===== config.mk =====
export PLATFORM = ihp-sg13g2
export DESIGN_NAME = lane_judge
export DESIGN_NICKNAME = d
export VERILOG_FILES = /design/src/rtl/lane_judge_pkg.sv /design/src/rtl/lane_judge_key_edge_detect.sv /design/src/rtl/lane_judge.sv
export SDC_FILE = /design/constraint.sdc
export NUM_CORES = 1
export LEC_CHECK = 0
export ABC_CLOCK_PERIOD_IN_PS = 1200
export BUFFER_PORTS_ARGS = -buffer_cell sg13g2_buf_2
export CELL_PAD_IN_SITES_DETAIL_PLACEMENT = 1
export CELL_PAD_IN_SITES_GLOBAL_PLACEMENT = 2
export CORE_AREA = 25 25 182 185
export CTS_CLUSTER_DIAMETER = 60
export DETAILED_ROUTE_END_ITERATION = 16
export DIE_AREA = 0 0 207 210
export PLACE_DENSITY_LB_ADDON = 0.1
export SLEW_MARGIN = 10
export SYNTH_ARGS = -nofsm -noshare
export SYNTH_HDL_FRONTEND = slang
export SYNTH_HIERARCHICAL = 1
export SYNTH_SLANG_ARGS = --single-unit

===== constraint.sdc =====
create_clock -name clk -period 1.2 [get_ports clk]
set_clock_uncertainty 0.2 [all_clocks]
set_input_delay 0.12 -clock clk [delete_from_list [all_inputs] [get_ports clk]]
set_output_delay 0.12 -clock clk [all_outputs]
set_load 0.1 [all_outputs]

===== src/rtl/lane_judge_pkg.sv =====
// Shared types and band geometry for the per-lane note judge.
package lane_judge_pkg;

  typedef enum logic [1:0] {J_NONE, J_PERFECT, J_NEAR, J_MISS} judge_t;
  typedef enum logic {READY, LOCKOUT} lock_state_t;

  localparam int HIT_ROW_LO  = 0;
  localparam int HIT_ROW_HI  = 1;
  localparam int NEAR_ROW_LO = 2;
  localparam int NEAR_ROW_HI = 3;

  function automatic logic [7:0] sat_inc8(input logic [7:0] v);
    return (v == 8'hFF) ? v : v + 8'd1;
  endfunction

endpackage


===== src/rtl/lane_judge_key_edge_detect.sv =====
// Rising-edge detector for the already-synchronised lane button.
module key_edge_detect (
  input  logic clk,
  input  logic RST,
  input  logic level,
  output logic rise
);

  logic key_d_q;
  logic key_d_d;

  assign key_d_d = level;
  assign rise    = level & ~key_d_q;

  always_ff @(posedge clk or negedge RST) begin
    if (!RST) key_d_q <= 1'b0;
    else      key_d_q <= key_d_d;
  end

endmodule


===== src/rtl/lane_judge.sv =====
// One-lane judge: grades presses against the bottom bands, tracks misses on each field shift,
// and keeps a saturating combo and points total.
module lane_judge
  import lane_judge_pkg::*;
#(
  parameter int LANE_LO     = 4,
  parameter int LANE_HI     = 7,
  parameter int LOCK_CYCLES = 1024,
  parameter int PERFECT_PTS = 2,
  parameter int NEAR_PTS    = 1
) (
  input  logic               clk,
  input  logic               RST,
  input  logic               KEY,
  input  logic               shift,
  input  logic [15:0][15:0]  RedPixels,
  output logic               score,
  output logic               near,
  output logic               miss,
  output logic [7:0]         combo,
  output logic [15:0]        points
);

  localparam int CntW = (LOCK_CYCLES > 1) ? $clog2(LOCK_CYCLES) : 1;
  localparam logic [15:0] LaneMask = (16'hFFFF << LANE_LO) & (16'hFFFF >> (15 - LANE_HI));

  logic press;
  logic hit_occ, near_occ;
  logic ready;
  judge_t grade;
  logic jh_p, jn_p, miss_now;

  lock_state_t state_q, state_d;
  logic [CntW-1:0] lock_cnt_q, lock_cnt_d;
  logic jh_q, jh_d, jn_q, jn_d;
  logic score_q, score_d, near_q, near_d, miss_q, miss_d;
  logic [7:0]  combo_q, combo_d;
  logic [15:0] points_q, points_d;
  logic [16:0] pts_sum;
  logic [15:0] pts_add;

  key_edge_detect u_key_edge (
    .clk   (clk),
    .RST   (RST),
    .level (KEY),
    .rise  (press)
  );

  assign hit_occ  = |((RedPixels[HIT_ROW_LO] | RedPixels[HIT_ROW_HI]) & LaneMask);
  assign near_occ = |((RedPixels[NEAR_ROW_LO] | RedPixels[NEAR_ROW_HI]) & LaneMask);

  // Lockout FSM: state register
  always_ff @(posedge clk or negedge RST) begin
    if (!RST) begin
      state_q    <= READY;
      lock_cnt_q <= '0;
    end else begin
      state_q    <= state_d;
      lock_cnt_q <= lock_cnt_d;
    end
  end

  // Lockout FSM: next state. A press in READY that grades nothing arms the lockout.
  always_comb begin
    state_d    = state_q;
    lock_cnt_d = lock_cnt_q;
    unique case (state_q)
      READY: begin
        if (press && grade == J_NONE) begin
          state_d    = LOCKOUT;
          lock_cnt_d = '0;
        end
      end
      LOCKOUT: begin
        lock_cnt_d = lock_cnt_q + 1'b1;
        if (lock_cnt_q == CntW'(LOCK_CYCLES - 1)) state_d = READY;
      end
      default: state_d = READY;
    endcase
  end

  // Lockout FSM: outputs
  always_comb begin
    ready = (state_q == READY);
  end

  // Grading; the hit band outranks the near band.
  always_comb begin
    grade = J_NONE;
    if (hit_occ && !jh_q)       grade = J_PERFECT;
    else if (near_occ && !jn_q) grade = J_NEAR;
  end

  always_comb begin
    score_d = ready & press & (grade == J_PERFECT);
    near_d  = ready & press & (grade == J_NEAR);
    jh_p    = jh_q | score_d;
    jn_p    = jn_q | near_d;
    // Shift sees flags already updated by a same-cycle press.
    miss_now = shift & hit_occ & ~jh_p;
    miss_d   = miss_now;
    jh_d     = shift ? jn_p : jh_p;
    jn_d     = shift ? 1'b0 : jn_p;

    pts_add  = score_d ? 16'(PERFECT_PTS) : (near_d ? 16'(NEAR_PTS) : 16'd0);
    pts_sum  = {1'b0, points_q} + {1'b0, pts_add};
    points_d = pts_sum[16] ? 16'hFFFF : pts_sum[15:0];

    combo_d = combo_q;
    if (miss_now)               combo_d = 8'd0;
    else if (score_d || near_d) combo_d = sat_inc8(combo_q);
  end

  always_ff @(posedge clk or negedge RST) begin
    if (!RST) begin
      jh_q     <= 1'b0;
      jn_q     <= 1'b0;
      score_q  <= 1'b0;
      near_q   <= 1'b0;
      miss_q   <= 1'b0;
      combo_q  <= 8'd0;
      points_q <= 16'd0;
    end else begin
      jh_q     <= jh_d;
      jn_q     <= jn_d;
      score_q  <= score_d;
      near_q   <= near_d;
      miss_q   <= miss_d;
      combo_q  <= combo_d;
      points_q <= points_d;
    end
  end

  assign score  = score_q;
  assign near   = near_q;
  assign miss   = miss_q;
  assign combo  = combo_q;
  assign points = points_q;

endmodule


==> metrics, run 1 <==
RSZ-0062 raised after global routing=true; vias per cell=5.585; Worst Path Arrival=1.18 ns; post-route non-filler standard cell count=347; first-pass GRT wire length=15.31 mm; 1st-iter DRT viols=79; crit path cell chain=and4_1 -> nand3_1 -> buf_4 -> nor2_2 -> buf_2 -> nand4_1 -> mux2_1; Metal4 WL=7 um; antenna viol nets, final=0; Die ar.=43470 um2; sum of buffers and inverters on the critical path=2; status=complete, but fails checks; Final Cycle Share=109.5%; die width=207 um; slowest CP cell=dfrbpq_2; drt drc=0; largest net degree at the start of global routing=9; Post-Syn Instances=213; drt wl/cell=29.13 um; share of cells above drive strength 1=34.87%; Core Box Area=24250 um2; iteration count of the initial detailed-routing pass=4; flop and latch count out of synthesis=41; Worst-Skew Late Latency=0.18 ns; Netlist cell types=30; Layout fillers=1815; dpl hpwl=8.031 mm; Setup crit start kind=flip-flop; area growth from synthesis to layout=36.01%; top post-synthesis cells by count=41 x dfrbpq_1, 21 x nand3_1, 15 x nand2_1, 13 x a21oi_1, 13 x nor2_1; share of the synthesized area in the top cell type=51.97%; antenna diode count=0; Setup violations, final=19; num rows=41; Root Buffer=buf_8; sequential cell area=2045 um2; final hold vios=0; Final Slew Violations=0; max-fanout violation count=0; Routed Metal2 length=5.222 mm; CTS Buf Count=9; area occupied by multi-input gates=1793 um2; max-cap violation count=0; Starting Density=15.94%; Power Density=917.0 nW/um2; reg2reg setup slack=-0.11 ns; number of antenna violations at the first check in global routing=0; critical path class=flip-flop to flip-flop; cell taking the most area after synthesis=dfrbpq_1; Tightest Hold Check Type=primary input to asynchronous set/reset pin; CTS Sinks=41; post-synthesis sequential area ratio=51.97%; Metal3 WL post-DR=4.878 mm; worst setup margin=-0.1142 ns; Area contributors post-synth=dfrbpq_1 52%, mux2_1 5.2%, nand3_1 4.9%, a21oi_1 3.1%, xnor2_1 3.0%; total gr overflow=0; VDD IR-drop max=6.418 mV; maximum root-to-sink buffer count=2; Rel. slew slack=90.51%; total routed wirelength=10.11 mm; Setup Slack @ Placement=-0.2483 ns; Reg clk slew, reported paths=0.03 ns; Synth Flop Type=dfrbpq_1; CTS tree=built; vias=1938; slowest stage delay, CP=0.18 ns; Placed Instances=324; io pins=287; Req. time, crit path=1.06 ns; nets@finish=602; FMAX=760.9 MHz; die height=210 um; CP Max Fanout=4; P_leak=1.185 uW; final period demand of the worst path=1.314 ns; most common cell in the netlist=dfrbpq_1; Syn. warnings=4; Final Wtd Congestion=0.5159; port bufs=46; crit path capture type=flip-flop; worst flop-to-flop path startpoint=points[6]$_DFF_PN0_; Post-Syn Area=3865 um2; Syn Area/Cell=18.14 um2; Well Taps=0; Syn Nets=473; critical path's top delay family=simple AND/OR/NAND/NOR gates; Worst Max-Slew Pin Slew=0.2379 ns; H-tree depth=3; vias in the first global route=2136; failing checks=setup timing; Worst setup startpoint=points[6]$_DFF_PN0_; gr usage total=3.226%
worst register-to-register path: cells and delay by family, from the launching register on:
| kind | cells | stage delay (ns) |
|---|---|---|
| flops | 1 | 0.18 |
| simple gates | 4 | 0.46 |
| mux | 1 | 0.16 |
| buf+inv | 2 | 0.20 |
cells in the final DEF, fill, tap and decap left out, drive strengths merged:
master         n
inv           14
dlygate4sd3    2
nor3           9
and2           7
and3           4
nand2b         3
nor4           5
a21oi         13
a221oi         5
o21ai          9
nand2         15
or3            2
and4           4
nor2b          4
buf          133
nor2          14
a21o           9
nand3         21
nand4          6
mux2          11
xor2           2
or2            3
nand3b         3
xnor2          8
dfrbpq        41
area by class of cell:
type                    count  area share [%]
clock buffers               9           4.039
clock inverters             7          0.7249
inverters                   7          0.7939
multi-input cells         157           34.10
flip-flops and latches     41           38.90
repair buffers            126           21.44
per-layer routing:
| layer | track usage, % | vias up | part of all wire [%] |
|---|---|---|---|
| Metal1 | - | 1064 | - |
| Metal3 | 5.552 | 4 | 48 |
| Metal5 | 0 | - | 0 |
| Metal4 | 0 | 0 | 0.069 |
| Metal2 | 7.521 | 870 | 52 |
what timing repair did:
action                                  4_1_cts  5_1_grt
gates cloned                                  0        0
endpoints found under the setup margin       25       37
setup buffers                                 1        5
hold endpoints to repair                      3        0
gates resized for setup                       6       22
pin swaps                                     8        7
hold buffers                                  2        0
where the power goes:
group / total [uW] / internal [uW] / switching (uW)
registers: 2360 / 2260 / 94.7
clock network: 963 / 568 / 393
logic: 1500 / 483 / 1020
total: 4820 / 3320 / 1500
logic make-up (layout without fill, tap and decap cells):
logic type                after synthesis  after routing  share of synthesized area [%]
muxes                                  11             11                          5.164
buffers and inverters                  15            149                          3.756
DFF                                    41             41                          51.97
and+or+nand+nor                       100            100                          25.35
xor gates and xnor gates               10             10                          3.756
AOI/OAI and AO/OA                      36             36                          10.00
stage by stage:
step                      instance area (um2)  util, %  power [uW]  setup TNS (ns)  hold WS (ns)
after detailed placement                 4821    19.88        3855          -5.814       0.02194
final                                    5256    21.67        4820          -1.088        0.1085
after floorplan                          3921        -        3343          -3.567      -0.04777
after global placement                   4821    19.88        3861          -5.906       0.02063
after CTS                                5140    21.20        4867          -1.775        0.1023
after global routing                     5256    21.67        5090          -3.558        0.1102
sequential cells by signal (all words and copies together) (netlist names):
register,count
jh_q,1
lock_cnt_q,10
near,1
combo,8
score,1
u_key_edge/key_d_q,1
miss,1
jn_q,1
points,16
state_q,1
final timing paths:
check / cells after the start / to
worst min-delay path: 2 / combo[6]$_DFFE_PN0P_
worst max-delay path: 7 / points[13]$_DFF_PN0_
worst max register to register: 7 / points[13]$_DFF_PN0_
min in group clk: 1 / lock_cnt_q[8]$_DFFE_PN0P_
worst min register to register: 1 / lock_cnt_q[8]$_DFFE_PN0P_
max in group asynchronous: 2 / combo[0]$_DFFE_PN0P_
No activity file was read; power rests on OpenSTA's default activity.
==> run 2: changes to the inputs <==
--- a/config.mk
+++ b/config.mk
@@ -7,13 +7,12 @@
 export LEC_CHECK = 0
 export ABC_CLOCK_PERIOD_IN_PS = 1200
 export BUFFER_PORTS_ARGS = -buffer_cell sg13g2_buf_2
-export CELL_PAD_IN_SITES_DETAIL_PLACEMENT = 1
-export CELL_PAD_IN_SITES_GLOBAL_PLACEMENT = 2
-export CORE_AREA = 25 25 182 185
+export CAP_MARGIN = 0
+export CORE_AREA = 25 25 136 139
 export CTS_CLUSTER_DIAMETER = 60
 export DETAILED_ROUTE_END_ITERATION = 16
-export DIE_AREA = 0 0 207 210
-export PLACE_DENSITY_LB_ADDON = 0.1
+export DIE_AREA = 0 0 161 164
+export PLACE_DENSITY = 0.77
 export SLEW_MARGIN = 10
 export SYNTH_ARGS = -nofsm -noshare
 export SYNTH_HDL_FRONTEND = slang
==> run 2 against run 1 <==
- the flow still finishes with violations (setup timing)
- via count down 0.36%
- power down 7.6%
- hold slack worse by 0.022 ns
- non-clock buffer count down 10
- sequential power about the same
- setup slack better by 0.039 ns
- largest cell class unchanged
- highest routed layer unchanged
==> metrics, run 2 (same netlist as run 1, synthesis figures left out) <==
status=complete, but fails checks; failing checks=setup timing; R2R cell count=5; VDD IR-drop max=16.30 mV; final hold vios=0; final period demand of the worst path=1.276 ns; drt wl/cell=24.50 um; antenna diode count=0; CTS tree=built; nets@finish=592; die height=164 um; Core Util, Final=42.35%; vias=1931; Die ar.=26400 um2; FMAX=784.0 MHz; Metal3 WL post-DR=4.405 mm; crit path cell chain=and4_1 -> nand3_1 -> nor2_2 -> nand4_1 -> mux2_1; Min-Delay Path Depth=5; area growth from synthesis to layout=32.63%; Metal4 WL=92 um; CP Capture Point=points[13]$_DFF_PN0_; worst flop-to-flop path startpoint=points[6]$_DFF_PN0_; reg2reg end=points[13]$_DFF_PN0_; Layout fillers=741; Well Taps=0; Req. time, crit path=1.12 ns; CTS Buf Count=9; antenna viol nets, final=0; Setup Slack @ Placement=-0.1746 ns; slowest CP cell=dfrbpq_2; iteration count of the initial detailed-routing pass=4; Power Density=868.6 nW/um2; P_leak=0.4626 uW; worst setup margin=-0.07552 ns; Reg clk slew, reported paths=0.05 ns; Setup violations, final=19; crit path capture type=flip-flop; RSZ-0062 raised after global routing=true; 1st-iter DRT viols=119; Worst setup startpoint=points[6]$_DFF_PN0_; Final Slew Violations=0; slowest stage delay, CP=0.19 ns; CTS Sinks=41; vias in the first global route=2047; max-cap violation count=0; Setup crit start kind=flip-flop; vias per cell=5.730; drt drc=0; Core Box Area=12100 um2; first-pass GRT wire length=12.93 mm; Root Buffer=buf_4; Rel. slew slack=91.11%; num rows=29; Final Cycle Share=106.3%; H-tree depth=3; critical path class=flip-flop to flip-flop; die width=161 um; share of cells above drive strength 1=34.72%; Final Wtd Congestion=0.5389; Routed Metal2 length=3.757 mm; maximum root-to-sink buffer count=2; most frequent cells in the layout=56 x buf_2, 47 x buf_1, 23 x dfrbpq_1; Tightest Hold Check Type=primary input to flip-flop; Starting Density=31.93%; io pins=287; largest net degree at the start of global routing=9; most common cell after layout, fill and taps aside=buf_2; total routed wirelength=8.255 mm; Worst Max-Slew Pin Slew=0.2230 ns; gr usage total=4.406%; WHS=0.08662 ns; dpl hpwl=6.484 mm; max reg flops=16; Worst-Skew Late Latency=0.23 ns; reg2reg setup slack=-0.08 ns; number of antenna violations at the first check in global routing=0; total gr overflow=0; CP Max Fanout=6; max-fanout violation count=0; Worst Path Arrival=1.19 ns; port bufs=46
==> run 2: changes by cell type in the layout (fill, tap and decap cells not counted), sizes merged <==
cell / previous run / this run
buf: 133 / 122
dlygate4sd3: 2 / 3
==> run 2: power breakdown <==
part           total [uW]  switching (uW)  internal [uW]
Combinational        1470             983            491
Sequential           2350            99.3           2250
Clock                 628             334            293
==> run 2: worst min-delay path by stage <==
stage	slack, ns	end	start
2_1_floorplan	-0.05	u_key_edge/key_d_q$_DFF_PN0_	KEY
4_1_cts	0.06	score$_DFF_PN0_	KEY
3_3_place_gp	0.02	u_key_edge/key_d_q$_DFF_PN0_	KEY
3_5_place_dp	0.02	u_key_edge/key_d_q$_DFF_PN0_	KEY
5_1_grt	0.08	score$_DFF_PN0_	KEY
6_report	0.09	score$_DFF_PN0_	KEY
==> run 2: through the flow <==
step / std cells / TNS [ns] / power, uW / cell area, um2
finish: 337 / -0.9027 / 4452 / 5126
CTS: 330 / -0.8082 / 4440 / 5013
floorplan: 213 / -3.567 / 3343 / 3921
global placement: 310 / -3.100 / 3750 / 4743
global route: 337 / -2.563 / 4678 / 5126
detailed placement: 310 / -4.372 / 3780 / 4743
==> run 2: final cells by class <==
| type | instances | area [um2] | area share [%] |
|---|---|---|---|
| inverter | 7 | 39.92 | 0.7788 |
| timing repair buffer | 116 | 1089 | 21.24 |
| clock buffer | 9 | 130.6 | 2.549 |
| clock inverter | 7 | 38.10 | 0.7434 |
| sequential | 41 | 2041 | 39.82 |
| multi-input combinational | 157 | 1787 | 34.87 |
==> run 2: critical path, delay by kind of cell, from the launching register on <==
kind | cells | cell delay (ns)
simple gates | 4 | 0.61
flops | 1 | 0.19
mux | 1 | 0.16
==> run 2: timing repair <==
action / CTS / global route
setup buffers: 1 / 7
gates resized for setup: 11 / 15
pin swaps: 8 / 14
hold buffers: 3 / 0
endpoints found under the hold margin: 9 / 0
endpoints found under the setup margin: 24 / 34
==> run 2: per-layer routing <==
| layer | share of wire (%) | GRT usage, % | vias up |
|---|---|---|---|
| Metal5 | 0 | 0 | - |
| Metal4 | 1.1 | 0 | 0 |
| Metal3 | 53 | 8.287 | 17 |
| Metal2 | 46 | 9.422 | 877 |
| Metal1 | - | - | 1037 |
==> run 3: changes to the inputs <==
--- a/config.mk
+++ b/config.mk
@@ -5,14 +5,14 @@
 export SDC_FILE = /design/constraint.sdc
 export NUM_CORES = 1
 export LEC_CHECK = 0
-export ABC_CLOCK_PERIOD_IN_PS = 1200
+export ABC_CLOCK_PERIOD_IN_PS = 1400
 export BUFFER_PORTS_ARGS = -buffer_cell sg13g2_buf_2
 export CAP_MARGIN = 0
-export CORE_AREA = 25 25 136 139
+export CORE_AREA = 25 25 130 133
 export CTS_CLUSTER_DIAMETER = 60
 export DETAILED_ROUTE_END_ITERATION = 16
-export DIE_AREA = 0 0 161 164
-export PLACE_DENSITY = 0.77
+export DIE_AREA = 0 0 155 158
+export PLACE_DENSITY = 0.82
 export SLEW_MARGIN = 10
 export SYNTH_ARGS = -nofsm -noshare
 export SYNTH_HDL_FRONTEND = slang
==> constraint.sdc (replaced) <==
create_clock -name clk -period 1.4 [get_ports clk]
set_clock_uncertainty 0.2 [all_clocks]
set_input_delay 0.21 -clock clk [delete_from_list [all_inputs] [get_ports clk]]
set_output_delay 0.21 -clock clk [all_outputs]
set_load 0.1 [all_outputs]
==> run 3 against run 2 <==
- first-iteration DRC count fell by 15%
- register-to-register slack improved by 0.12 ns
- the run now ends clean
- utilization rose by 0.24 points
- highest routed layer unchanged
- sequential power fell by 11%
- hold slack improved by 0.014 ns
- non-clock buffer count fell by 34
- critical path type unchanged
==> metrics, run 3 (same netlist as run 1, synthesis figures left out) <==
Worst Path Arrival=1.27 ns; Power Density=773.7 nW/um2; reg2reg setup slack=0.05 ns; Reg clk slew, reported paths=0.05 ns; Req. time, crit path=1.31 ns; P_leak=0.4189 uW; dpl hpwl=6.170 mm; CTS Sinks=41; largest net degree at the start of global routing=9; Die ar.=24490 um2; RSZ-0062 raised after global routing=true; Starting Density=35.06%; max-fanout violation count=0; FMAX=738.7 MHz; Well Taps=0; slowest CP cell=nor4_1; most common cell after layout, fill and taps aside=buf_2; Setup violations, final=0; antenna viol nets, final=0; Metal3 WL post-DR=4.052 mm; Worst-Skew Late Latency=0.23 ns; vias in the first global route=1860; die width=155 um; 1st-iter DRT viols=101; area occupied by multi-input gates=1715 um2; Root Buffer=buf_4; status=completed; drt wl/cell=25.98 um; Final Slew Violations=0; Final Wtd Congestion=0.5392; maximum root-to-sink buffer count=2; dpl cell area=4451 um2; first-pass GRT wire length=11.92 mm; drt drc=0; Final Cycle Share=96.69%; most frequent cells in the layout=52 x buf_2, 27 x dfrbpq_1, 24 x buf_1; CP Max Fanout=4; total gr overflow=0; total negative setup slack=0 ns; crit path capture type=flip-flop; Metal4 WL=122 um; critical path class=flip-flop to flip-flop; Worst Max-Slew Pin Slew=0.2594 ns; final hold vios=0; reg2reg end=points[14]$_DFF_PN0_; Core Box Area=11020 um2; H-tree depth=3; Routed Metal2 length=3.699 mm; vias=1824; number of antenna violations at the first check in global routing=0; io pins=287; sequential cell area=2034 um2; Layout fillers=674; CP Capture Point=points[14]$_DFF_PN0_; CTS tree=built; R2R cell count=4; Setup crit start kind=flip-flop; worst setup margin=0.04636 ns; share of cells above drive strength 1=28.38%; die height=158 um; worst flop-to-flop path startpoint=points[6]$_DFF_PN0_; nets@finish=558; max reg flops=16; max-cap violation count=0; iteration count of the initial detailed-routing pass=4; vias per cell=6.020; Final Cell Area=4696 um2; Worst setup startpoint=points[6]$_DFF_PN0_; Overall Power=3633 uW; port bufs=46; Setup Slack @ Placement=-0.1391 ns; Rel. slew slack=89.66%; Placed Instances=281; antenna diode count=0; crit path cell chain=and4_1 -> nand3_1 -> nor4_1 -> mux2_1; final period demand of the worst path=1.354 ns; area growth from synthesis to layout=21.50%; num rows=28; VDD IR-drop max=10.72 mV; gr usage total=4.460%; Tightest Hold Check Type=flip-flop to flip-flop; CTS Buf Count=9; total routed wirelength=7.873 mm; slowest stage delay, CP=0.28 ns; post-route non-filler standard cell count=303
run 3: layout make-up:
class	count	share of cell area (%)
sequential	41	43.32
multi-input combinational	157	36.51
timing repair buffer	82	15.73
clock buffer	9	2.782
inverter	7	0.8501
clock inverter	7	0.8114
run 3: what timing repair did:
action / 4_1_cts / 5_1_grt
resized for setup: 0 / 2
endpoints found under the setup margin: 0 / 16
hold buffers: 3 / 0
setup buffers: 0 / 3
hold endpoints to repair: 4 / 0
run 3: per-stage QoR:
| step | hold slack (ns) | util [%] |
|---|---|---|
| after floorplan | 0.04223 | - |
| after global placement | 0.08462 | 40.37 |
| after detailed placement | 0.09207 | 40.37 |
| after CTS | 0.1058 | 42.35 |
| after global routing | 0.1259 | 42.59 |
| final | 0.1006 | 42.59 |
run 3: worst max-delay path: cells and delay by family, from the launching register on:
family / cells / cell delay [ns]
and+or+nand+nor: 3 / 0.60
muxes: 1 / 0.22
DFF: 1 / 0.21
run 3: layer usage:
metal,share of wire [%],GRT usage [%],vias up
Metal5,0,0,-
Metal4,1.5,0,0
Metal3,51,8.364,41
Metal2,47,9.570,812
Metal1,-,-,971
run 3: report_power, final:
group	internal [uW]	total (uW)	switching [uW]
sequential	1930	2090	157
combinational	305	1020	713
clock	251	527	275
total	2490	3630	1140
run 3: worst min path at each step:
stage	start	to	slack (ns)	cells after the start
after floorplan	KEY	u_key_edge/key_d_q$_DFF_PN0_	0.04	0
after global placement	lock_cnt_q[8]$_DFFE_PN0P_	lock_cnt_q[8]$_DFFE_PN0P_	0.08	1
after detailed placement	lock_cnt_q[8]$_DFFE_PN0P_	lock_cnt_q[8]$_DFFE_PN0P_	0.09	1
after CTS	lock_cnt_q[8]$_DFFE_PN0P_	lock_cnt_q[8]$_DFFE_PN0P_	0.11	1
after global routing	lock_cnt_q[8]$_DFFE_PN0P_	lock_cnt_q[8]$_DFFE_PN0P_	0.13	1
final	lock_cnt_q[8]$_DFFE_PN0P_	lock_cnt_q[8]$_DFFE_PN0P_	0.10	1
